`src/rtl/vga_timing_gen.sv`:
```
// VGA raster timing generator: pixel enable, position counters, registered
// sync/active decode and per-frame strobes with a 16-bit frame counter.
module vga_timing_gen #(
    parameter int   H_ACTIVE = 640,
    parameter int   H_FP     = 16,
    parameter int   H_SYNC   = 96,
    parameter int   H_BP     = 48,
    parameter int   V_ACTIVE = 480,
    parameter int   V_FP     = 10,
    parameter int   V_SYNC   = 2,
    parameter int   V_BP     = 33,
    parameter int   CLK_DIV  = 2,
    parameter logic SYNC_POL = 1'b0
) (
    input  logic        clk_i,
    input  logic        rst_ni,
    output logic        pixel_ce_o,
    output logic [9:0]  draw_xpos_o,
    output logic [9:0]  draw_ypos_o,
    output logic        display_o,
    output logic        hsync_o,
    output logic        vsync_o,
    output logic        frame_start_o,
    output logic        vblank_start_o,
    output logic [15:0] frame_count_o
);

    localparam int H_TOTAL = H_ACTIVE + H_FP + H_SYNC + H_BP;
    localparam int V_TOTAL = V_ACTIVE + V_FP + V_SYNC + V_BP;
    localparam int DIV_W   = (CLK_DIV > 1) ? $clog2(CLK_DIV) : 1;

    localparam logic [DIV_W-1:0] DIV_LAST_C = DIV_W'(CLK_DIV - 1);
    localparam logic [9:0]       H_LAST_C   = 10'(H_TOTAL - 1);
    localparam logic [9:0]       V_LAST_C   = 10'(V_TOTAL - 1);
    // 11-bit bounds so an end-of-range equal to 1024 still compares correctly
    localparam logic [10:0]      H_ACT_C    = 11'(H_ACTIVE);
    localparam logic [10:0]      V_ACT_C    = 11'(V_ACTIVE);
    localparam logic [10:0]      HS_BEG_C   = 11'(H_ACTIVE + H_FP);
    localparam logic [10:0]      HS_END_C   = 11'(H_ACTIVE + H_FP + H_SYNC);
    localparam logic [10:0]      VS_BEG_C   = 11'(V_ACTIVE + V_FP);
    localparam logic [10:0]      VS_END_C   = 11'(V_ACTIVE + V_FP + V_SYNC);

    generate
        if (H_TOTAL > 1024 || V_TOTAL > 1024 || CLK_DIV < 1) begin : g_param_err
            $error("vga_timing_gen: totals must be <= 1024 and CLK_DIV >= 1");
        end
    endgenerate

    logic [DIV_W-1:0] div_q, div_d;
    logic [9:0]       xpos_q, xpos_d;
    logic [9:0]       ypos_q, ypos_d;
    logic             pixel_ce_q, pixel_ce_d;
    logic             display_q, display_d;
    logic             hsync_q, hsync_d;
    logic             vsync_q, vsync_d;
    logic             frame_start_q, frame_start_d;
    logic             vblank_start_q, vblank_start_d;
    logic [15:0]      frame_count_q, frame_count_d;
    logic             tick_s;
    logic [10:0]      x_ext_s, y_ext_s;

    // Next-state: divider, position advance and decode of the new position
    always_comb begin
        tick_s = (div_q == DIV_LAST_C);
        div_d  = tick_s ? {DIV_W{1'b0}} : (div_q + DIV_W'(1));
        xpos_d = xpos_q;
        ypos_d = ypos_q;
        if (tick_s) begin
            if (xpos_q == H_LAST_C) begin
                xpos_d = 10'd0;
                if (ypos_q == V_LAST_C) begin
                    ypos_d = 10'd0;
                end else begin
                    ypos_d = ypos_q + 10'd1;
                end
            end else begin
                xpos_d = xpos_q + 10'd1;
            end
        end else begin
            xpos_d = xpos_q;
        end

        // Decode the position being loaded so outputs line up with it
        x_ext_s        = {1'b0, xpos_d};
        y_ext_s        = {1'b0, ypos_d};
        pixel_ce_d     = tick_s;
        display_d      = (x_ext_s < H_ACT_C) && (y_ext_s < V_ACT_C);
        hsync_d        = ((x_ext_s >= HS_BEG_C) && (x_ext_s < HS_END_C)) ? SYNC_POL : ~SYNC_POL;
        vsync_d        = ((y_ext_s >= VS_BEG_C) && (y_ext_s < VS_END_C)) ? SYNC_POL : ~SYNC_POL;
        frame_start_d  = tick_s && (xpos_d == 10'd0) && (ypos_d == 10'd0);
        vblank_start_d = tick_s && (xpos_d == 10'd0) && (y_ext_s == V_ACT_C);
        if (frame_start_d) begin
            frame_count_d = frame_count_q + 16'd1;
        end else begin
            frame_count_d = frame_count_q;
        end
    end

    // State registers; reset parks on the last pixel so the first tick lands on (0,0)
    always_ff @(posedge clk_i or negedge rst_ni) begin
        if (!rst_ni) begin
            div_q          <= {DIV_W{1'b0}};
            xpos_q         <= H_LAST_C;
            ypos_q         <= V_LAST_C;
            pixel_ce_q     <= 1'b0;
            display_q      <= 1'b0;
            hsync_q        <= ~SYNC_POL;
            vsync_q        <= ~SYNC_POL;
            frame_start_q  <= 1'b0;
            vblank_start_q <= 1'b0;
            frame_count_q  <= 16'd0;
        end else begin
            div_q          <= div_d;
            xpos_q         <= xpos_d;
            ypos_q         <= ypos_d;
            pixel_ce_q     <= pixel_ce_d;
            display_q      <= display_d;
            hsync_q        <= hsync_d;
            vsync_q        <= vsync_d;
            frame_start_q  <= frame_start_d;
            vblank_start_q <= vblank_start_d;
            frame_count_q  <= frame_count_d;
        end
    end

    assign pixel_ce_o     = pixel_ce_q;
    assign draw_xpos_o    = xpos_q;
    assign draw_ypos_o    = ypos_q;
    assign display_o      = display_q;
    assign hsync_o        = hsync_q;
    assign vsync_o        = vsync_q;
    assign frame_start_o  = frame_start_q;
    assign vblank_start_o = vblank_start_q;
    assign frame_count_o  = frame_count_q;

endmodule

```
`config.mk`:
```
export PLATFORM = ihp-sg13g2
export DESIGN_NAME = vga_timing_gen
export DESIGN_NICKNAME = d
export VERILOG_FILES = /design/src/rtl/vga_timing_gen.sv
export SDC_FILE = /design/constraint.sdc
export NUM_CORES = 1
export LEC_CHECK = 0
export BUFFER_PORTS_ARGS = -buffer_cell sg13g2_buf_2
export CORE_MARGIN = 30
export CORE_UTILIZATION = 57
export CTS_BUF_LIST = sg13g2_buf_8
export DETAILED_ROUTE_END_ITERATION = 10
export PLACE_DENSITY = 0.84
export SYNTH_ARGS = -nofsm -noshare
export SYNTH_HDL_FRONTEND = slang
export SYNTH_SLANG_ARGS = --single-unit
```
`constraint.sdc`:
```
create_clock -name clk_i -period 1.84 [get_ports clk_i]
set_input_delay 0.276 -clock clk_i [delete_from_list [all_inputs] [get_ports clk_i]]
set_output_delay 0.276 -clock clk_i [all_outputs]
set_load 0.01 [all_outputs]
```
# Word level (Yosys, flattened, before mapping)

Index checks and enable logic that the tools add are counted.
Widths: inputs -> output; s select.

Register bits after elaboration: 43
Output and inout bits: 42

Add/subtract/negate cells: 4
$lt $le $gt $ge: 6
Equal/unequal tests: 3
Multiplexer cells: 8
Reduce and logical (&&, ||, !) cells: 8

Operators with widths:

| operator              | number |
|---|---|
| $mux 10               | 5 |
| $add 10x1->10 const B | 2 |
| $eq 10x10->1 const B  | 2 |
| $logic_not 10->1      | 2 |
| $lt 10x10->1 const B  | 2 |
| $lt 10x9->1 const B   | 2 |
| $add 16x1->16 const B | 1 |
| $eq 10x9->1 const B   | 1 |
| $ge 10x10->1 const B  | 1 |
| $ge 10x9->1 const B   | 1 |
| $logic_and 1x1->1     | 6 |
| $mux 1                | 3 |
| $add 1x1->1 const B   | 1 |

# Longest topological paths before layout

Gate-level depths: netlist (run 1).

Word-level depth: 7
Depth in mapped cells: 9
Mapped depth without buffers: 6

# Least setup slack after synthesis (run 1)

OpenSTA, ideal clock, no wires.

Kind: flip-flop to flip-flop
Start: register xpos_q[5] (netlist: draw_xpos_o[5])
End: register frame_count_q[12] (netlist: frame_count_o[12])
Library setup time: 0.124 ns
Arrival time: 1.428 ns
Required time: 1.716 ns
Slack: 0.288 ns
Stages on the path, launching flop included: 9
Period minus slack after synthesis: 1.552 ns
Path through: dfrbpq_1 > nor4_1 > and2_1 > buf_2 > nand3_1 > xor2_1 > buf_1 > nand4_1 > xnor2_1

Longest elaborated chain between the ends: 6
Elaborated cells between the ends (all ways): 10
Those cells by class: add/sub: 1; eq/ne: 1; mux: 4; reduce/logical: 4

RTL lines:

| what                                          | RTL line | text |
|---|---|---|
| start: declaration                            | 50       | `logic [9:0] xpos_q, xpos_d;` |
| start signal: assignment                      | 114      | `xpos_q <= xpos_d;` |
| $add 10x1->10 or $eq 10x10->1 (tied branches) | 77, 69   |  |
| $mux 10                                       | 69       | `if (xpos_q == H_LAST_C) begin` |
| $mux 10                                       | 68       | `if (tick_s) begin` |
| $logic_not 10->1                              | 90       | `frame_start_d = tick_s && (xpos_d == 10'd0) && (ypos_d == 10'd0);` |
| $logic_and 1x1->1                             | 90       |  |
| $logic_and 1x1->1 *                           | 90       |  |
| end signal: assignment                        | 122      | `frame_count_q <= frame_count_d;` |
| end: declaration                              | 58       | `logic [15:0] frame_count_q, frame_count_d;` |

Mark *: on every way between the ends. The rest lies on a longest branch, timed or not.
A chain may end at the register's enable or synchronous reset.

# Worst setup path after layout (run 1)

Start: register ypos_q[6] (netlist: draw_ypos_o[6])
End: register frame_count_q[14] (netlist: frame_count_o[14])

Longest elaborated chain between the ends: 6
Elaborated cells between the ends (all ways): 7
Those cells by class: add/sub: 1; eq/ne: 1; mux: 3; reduce/logical: 2

RTL lines:

| what                                          | RTL line | text |
|---|---|---|
| start: declaration                            | 51       | `logic [9:0] ypos_q, ypos_d;` |
| start signal: assignment                      | 115      | `ypos_q <= ypos_d;` |
| $add 10x1->10 or $eq 10x10->1 (tied branches) | 74, 71   |  |
| $mux 10                                       | 71       | `if (ypos_q == V_LAST_C) begin` |
| $mux 10                                       | 69       |  |
| $mux 10 *                                     | 68       |  |
| $logic_not 10->1 *                            | 90       |  |
| $logic_and 1x1->1 *                           | 90       |  |

Marks and branches as above.

==> summary.txt, run 1 <==
Route
  – DRC Markers: 0
  – Metal3 wire len: 3029 um
  – Vias: 1,695
  – Vias/cell: 5.927
  – Metal4 WL: 164 um
  – Detail Route Antenna Nets: 0
  – DR pass1 iterations: 4
  – Initial DRC Count: 90
  – Total Routed Length: 7058 um
  – WL/cell: 24.68 um
  – DRT Metal2 WL: 3849 um

Logic synthesis
  – Synth area leaders: dfrbpq_1 55%, xnor2_1 8.3%, nand4_1 5.1%
  – Syn nets: 212
  – Mapped cell area: 0.003857 mm^2
  – Syn Area/Cell: 18.37 um^2
  – Number of synthesized register bits: 43
  – Yosys warnings: 1
  – Area share of the largest cell type after synthesis: 54.61%
  – Syn Inst Count: 210
  – Yosys cell types: 28
  – Post-synthesis sequential area ratio: 54.61%
  – Post-synth top area cell: dfrbpq_1

Pwr
  – Cell Pwr Density: 399.6 mW/mm^2
  – P_leak: 0.1436 uW
  – Power, Total: 1854 uW
  – Max IR drop VDD: 2.648 mV

Global routing
  – Global Route Usage Sum: 4.995%
  – Initial antenna violation count: 0
  – Pin count of the biggest net entering global routing: 9
  – First-pass GRT wire length: 11,100 um
  – Grt total ovfl: 0
  – Number of global-route vias before repair: 1,752

Timing
  – Max-fanout violation count: 0
  – Post-route minimum period: 1.677 ns
  – Setup Total Neg Slack: 0 ns
  – Hold Slack: 0.2597 ns
  – Rel. slew slack: 90.28%
  – Setup Viol. Count Final: 0
  – Tcrit/Tclk final: 91.14%
  – Final hold viol count: 0
  – Tightest Pin Transition: 0.2436 ns
  – Worst Clk Skew: 0.003658 ns
  – Fmax achieved: 596.3 MHz
  – Slew Limit Fails: 0
  – Final setup margin: 0.1630 ns
  – RSZ-0062 raised after global routing: false

Critical path
  – Max FO, Critical Path: 6
  – Worst endpoint required time: 1.88 ns
  – CP max stage delay: 0.27 ns
  – WP data arrival: 1.72 ns
  – R2r setup slk: 0.16 ns
  – CP Class: flop to flop
  – Crit start category: flop
  – Cell chain of the critical path: nor4_1 -> and4_1 -> nand3_1 -> a221oi_1 -> buf_2 -> buf_1 -> nand4_1 -> xnor2_1
  – Slowest stage cell, crit path: and4_1
  – Type of element capturing the critical path: flop

Final layout
  – Antenna diodes: 0
  – Fill cell count: 294
  – Share of cells above drive strength 1: 20.28%
  – Area Growth Syn to Fin: 20.27%
  – Post-route cell area: 0.004639 mm^2
  – Nets: 285
  – Footprint of the multi-input gates: 0.001589 mm^2
  – FF+latch area: 0.002107 mm^2

Clocking
  – Post_cts resized: 0
  – Clock Tree Buf Depth: 2
  – Worst skew pair latency: 0.17 ns
  – Number of setup buffers added after CTS: 0
  – CTS Hold Bufs: 0
  – Clk pin slew, worst setup/hold paths: 0.03 ns
  – H-tree levels: 3
  – CTS tree: built
  – Num CTS Buffers: 9
  – Root cell of the clock tree: buf_8
  – # clock sinks: 43

Floorplanning
  – FP Rows: 21
  – Die width: 142.3 um
  – Die height: 142.3 um
  – Initial Util: 59.55%
  – Tap cells: 0
  – DIE AREA: 0.02024 mm^2
  – # IOs: 44
  – Core ar.: 0.006477 mm^2

Flow run
  – Max-cap violations: 0

Placement
  – IO buf count: 43
  – DP HPWL: 5636 um
  – Routability cong.: 0.4949
  – Pre-CTS setup slack: 0.1093 ns
  – Post-Place Cell Area: 0.004375 mm^2

Worst hold path
  – Hold Path Class: flop to flop

Outcome
  – Status: finished, final reports clean
==> cell families after synthesis <==
family | Yosys count | synth area share (%)
and+or+nand+nor | 98 | 25.68
DFF | 43 | 54.61
xor gates and xnor gates | 28 | 10.54
buffers and inverters | 24 | 4.186
AOI/OAI and AO/OA | 15 | 4.044
muxes | 2 | 0.9407
==> cells in the final DEF, fill, tap and decap left out <==
master and instances:
nand2_1 8, a221oi_1 2, nand2b_2 1, a21oi_1 4
or3_1 1, nand4_1 18, nor4_1 6, nor2_1 9
inv_1 24, buf_8 11, and4_1 7, xor2_1 6
nor4_2 1, a22oi_1 1, nand3_1 9, and2_1 15
dfrbpq_1 43, nand3b_1 2, xnor2_1 22, a21o_1 2
nor2b_1 8, mux2_1 2, and3_1 6, buf_1 20
buf_2 45, nor3_1 4, nand2b_1 3, o21ai_1 6
==> state kept, by name (all words and copies together) (netlist names) <==
register	cells
div_q	1
draw_xpos_o	10
vsync_o	1
draw_ypos_o	10
frame_start_o	1
pixel_ce_o	1
frame_count_o	16
hsync_o	1
display_o	1
vblank_start_o	1
==> stage by stage <==
| step | std cells | utilization (%) |
|---|---|---|
| 2_1_floorplan | 210 | - |
| 3_3_place_gp | 269 | 67.54 |
| 3_5_place_dp | 269 | 67.54 |
| 4_1_cts | 283 | 71.23 |
| 5_1_grt | 286 | 71.62 |
| 6_report | 286 | 71.62 |
==> worst paths after layout <==
kind,endpoint,start,cells after the start
max,frame_count_o[14],draw_ypos_o[6],8
min,pixel_ce_o,div_q,0
max reg2reg,frame_count_o[14],draw_ypos_o[6],8
min reg2reg,pixel_ce_o,div_q,0
max in group asynchronous,frame_count_o[4],rst_ni,3
min in group asynchronous,frame_count_o[13],rst_ni,1
==> synth_stat cells <==
cell type and count:
a22oi_1 1, dfrbpq_1 43, xnor2_1 22, and4_1 7, nor2_1 9, a21o_1 2, nor4_1 6, buf_1 1
buf_8 1, nand2b_2 1, nand2_1 8, nor2b_1 8, or3_1 1, buf_2 3, nand4_1 18, a21oi_1 4
and3_1 6, nor3_1 4, xor2_1 6, nand3_1 9, and2_1 15, o21ai_1 6, nor4_2 1, nand2b_1 3
mux2_1 2, nand3b_1 2, a221oi_1 2, inv_1 19
==> per-layer routing <==
layer / track usage (%) / vias to the layer above / part of all wire [%]
Metal3: 7.847 / 32 / 43
Metal4: 0 / 2 / 2.3
Metal2: 12.66 / 748 / 55
Metal5: 0 / - / 0.18
Metal1: - / 913 / -
==> cell type report <==
type	count	area share, %
Timing Repair Buffer	67	12.94
Clock inverter	5	0.5866
Multi-Input combinational cell	143	34.26
Inverter	19	2.229
Clock buffer	9	4.576
Sequential cell	43	45.40
==> worst max-delay path, delay by kind of cell, from the launching register on <==
family	cells	cell delay, ns
simple gates	4	0.78
flops	1	0.22
xor+xnor	1	0.14
buf+inv	2	0.22
compound gates	1	0.18
==> power breakdown <==
part           total (uW)  internal (uW)  switching [uW]
logic                14.5           2.49            12.0
clock network         600            367             233
registers            1240           1240               0
total                1850           1610             245
Power figures use the tool's default switching activity.
==> run 2: changes to the inputs <==
--- a/config.mk
+++ b/config.mk
@@ -7,10 +7,10 @@
 export LEC_CHECK = 0
 export BUFFER_PORTS_ARGS = -buffer_cell sg13g2_buf_2
 export CORE_MARGIN = 30
-export CORE_UTILIZATION = 57
+export CORE_UTILIZATION = 40
 export CTS_BUF_LIST = sg13g2_buf_8
 export DETAILED_ROUTE_END_ITERATION = 10
-export PLACE_DENSITY = 0.84
+export GPL_TIMING_DRIVEN = 1
 export SYNTH_ARGS = -nofsm -noshare
 export SYNTH_HDL_FRONTEND = slang
 export SYNTH_SLANG_ARGS = --single-unit
==> run 2 against run 1 <==
  * Clock skew hardly changed
  * Setup slack worse by 0.033 ns
  * Critical endpoint is now frame_count_o[10]
  * Critical path depth stayed put
  * Power is 0.28% higher
  * Largest cell class unchanged
  * Maximum frequency is 1.9% lower
==> summary.txt, run 2 (same netlist as run 1, synthesis figures left out) <==
Timing
  – Worst Clk Skew: 0.003335 ns (was 0.003658 ns)
  – Post-route minimum period: 1.710 ns (was 1.677 ns)
  – Max-fanout violation count: 0 (unchanged)
  – Tcrit/Tclk final: 92.95% (was 91.14%)
  – RSZ-0062 raised after global routing: false (unchanged)
  – Setup Total Neg Slack: 0 ns (unchanged)
  – Rel. slew slack: 89.69% (was 90.28%)
  – Slew Limit Fails: 0 (unchanged)
  – Final hold viol count: 0 (unchanged)
  – Hold Slack: 0.2603 ns (was 0.2597 ns)
  – Tightest Pin Transition: 0.2584 ns (was 0.2436 ns)
  – Fmax achieved: 584.7 MHz (was 596.3 MHz)
  – Final setup margin: 0.1298 ns (was 0.1630 ns)
  – Setup Viol. Count Final: 0 (unchanged)

Floorplanning
  – Tap cells: 0 (unchanged)
  – Initial Util: 41.69% (was 59.55%)
  – # IOs: 44 (unchanged)
  – Die height: 158.2 um (was 142.3 um)
  – FP Rows: 25 (was 21)
  – Die width: 158.2 um (was 142.3 um)
  – Core ar.: 0.009253 mm^2 (was 0.006477 mm^2)
  – DIE AREA: 0.02503 mm^2 (was 0.02024 mm^2)

Route
  – WL/cell: 25.96 um (was 24.68 um)
  – DR pass1 iterations: 4 (unchanged)
  – Metal3 wire len: 3174 um (was 3029 um)
  – Total Routed Length: 7476 um (was 7058 um)
  – Vias: 1,730 (was 1,695)
  – DRC Markers: 0 (unchanged)
  – Vias/cell: 6.007 (was 5.927)
  – Detail Route Antenna Nets: 0 (unchanged)
  – Initial DRC Count: 70 (was 90)
  – Metal4 WL: 34 um (was 164 um)
  – DRT Metal2 WL: 4266 um (was 3849 um)

Final layout
  – Footprint of the multi-input gates: 0.001589 mm^2 (unchanged)
  – Most frequent cells in the layout: 47 x buf_2, 43 x dfrbpq_1, 24 x inv_1, 22 x xnor2_1, 21 x buf_1 (was 45 x buf_2, 43 x dfrbpq_1, 24 x inv_1, 22 x xnor2_1, 20 x buf_1)
  – Nets: 287 (was 285)
  – Antenna diodes: 0 (unchanged)
  – Area Growth Syn to Fin: 20.32% (was 20.27%)
  – Share of cells above drive strength 1: 20.49% (was 20.28%)
  – Layout Cells excl Fill: 288 (was 286)
  – Largest register FFs: 16 (unchanged)
  – Commonest non-fill, non-tap cell in the layout: buf_2 (unchanged)
  – FF+latch area: 0.002107 mm^2 (unchanged)
  – Fill cell count: 539 (was 294)

Global routing
  – Pin count of the biggest net entering global routing: 9 (unchanged)
  – Grt total ovfl: 0 (unchanged)
  – Global Route Usage Sum: 4.157% (was 4.995%)
  – Number of global-route vias before repair: 1,750 (was 1,752)
  – Initial antenna violation count: 0 (unchanged)
  – First-pass GRT wire length: 11,230 um (was 11,100 um)

Pwr
  – Combinational Power Share: 0.8% (about the same)
  – P_leak: 0.3117 uW (was 0.1436 uW)
  – Int Pwr: 1610 uW (was 1609 uW)
  – Cell Pwr Density: 400.6 mW/mm^2 (was 399.6 mW/mm^2)
  – Max IR drop VDD: 5.143 mV (was 2.648 mV)
  – Switching part of the total power: 13.40% (was 13.20%)
  – Power, Total: 1859 uW (was 1854 uW)
  – Clock power frac: 32.5% (was 32.4%)
  – NetSw: 249.2 uW (was 244.7 uW)
  – Register share of total power: 66.7% (was 66.9%)

Critical path
  – Max FO, Critical Path: 6 (unchanged)
  – Crit start category: flop (unchanged)
  – Worst endpoint required time: 1.89 ns (was 1.88 ns)
  – WP data arrival: 1.76 ns (was 1.72 ns)
  – Type of element capturing the critical path: flop (unchanged)
  – CP Class: flop to flop (unchanged)

Clocking
  – CTS Hold Bufs: 0 (unchanged)
  – Worst skew pair latency: 0.17 ns (about the same)
  – Clock Tree Buf Depth: 2 (unchanged)
  – Clk pin slew, worst setup/hold paths: 0.03 ns (about the same)
  – # clock sinks: 43 (unchanged)
  – Num CTS Buffers: 9 (unchanged)
  – Root cell of the clock tree: buf_8 (unchanged)
  – H-tree levels: 3 (unchanged)
  – CTS tree: built (unchanged)

Worst hold path
  – Hold Path Class: flop to flop (unchanged)

Flow run
  – Max-cap violations: 0 (unchanged)

Placement
  – Pre-CTS setup slack: 0.07074 ns (was 0.1093 ns)
  – Placed Cells: 270 (was 269)
  – Routability cong.: 0.4887 (was 0.4949)
  – DP HPWL: 5900 um (was 5636 um)
  – IO buf count: 43 (unchanged)

Outcome
  – Status: finished, final reports clean (unchanged)
[run 2: cell types whose count changed in the layout (fill, tap and decap cells not counted)]
cell   change
buf_1      +1
buf_2      +2
buf_8      -1
[run 2: layer usage]
metal / track usage [%] / vias up / part of all wire [%]
Metal1: - / 917 / -
Metal2: 10.84 / 803 / 57
Metal4: 0 / 0 / 0.45
Metal5: 0 / - / 0
Metal3: 6.310 / 10 / 42
[run 2: path summary, 6_finish.rpt]
kind / start / end / slack (ns) / cells after the start
worst max-delay path: draw_ypos_o[7] / frame_count_o[10] / 0.13 / 8
worst min-delay path: div_q / pixel_ce_o / 0.26 / 0
worst max register to register: draw_ypos_o[7] / frame_count_o[10] / 0.13 / 8
worst min register to register: div_q / pixel_ce_o / 0.26 / 0
max in group asynchronous: rst_ni / frame_count_o[8] / 1.02 / 3
min in group asynchronous: rst_ni / draw_ypos_o[9] / 0.50 / 2
[run 2: repair_timing]
item	CTS	global route
resized for setup	0	0
setup endpoints to repair	0	11
hold endpoints to repair	0	0
setup buffers	0	4
[run 2: power groups by stage]
| stage | combinational [uW] | clock (uW) | sequential (uW) |
|---|---|---|---|
| after detailed placement | 15.9 | 0 | 1250 |
| after global placement | 15.8 | 0 | 1250 |
| final | 15.4 | 604 | 1240 |
| after CTS | 16.0 | 616 | 1240 |
| after global routing | 17.4 | 649 | 1240 |
| after floorplan | 0.0212 | 0 | 1250 |
[run 2: area by class of cell]
type	count	share of cell area, %
Multi-Input combinational cell	143	34.25
Clock buffer	9	4.574
Inverter	19	2.228
Timing Repair Buffer	69	12.98
Clock inverter	5	0.5864
Sequential cell	43	45.39
[run 2: critical path, stage by stage, from the launching register on]
cell and delay [ns]:
dfrbpq_1 0.21, nor4_1 0.24, and4_1 0.28, nand3_1 0.14, a221oi_1 0.18, buf_2 0.13, buf_2 0.12, nand4_1 0.16
xnor2_1 0.12
[run 2: per-stage QoR]
step / utilization (%) / instance area (um^2)
finish: 50.16 / 4641
global route: 50.16 / 4641
CTS: 49.80 / 4609
detailed placement: 47.22 / 4369
global placement: 47.22 / 4369
floorplan: - / 3857
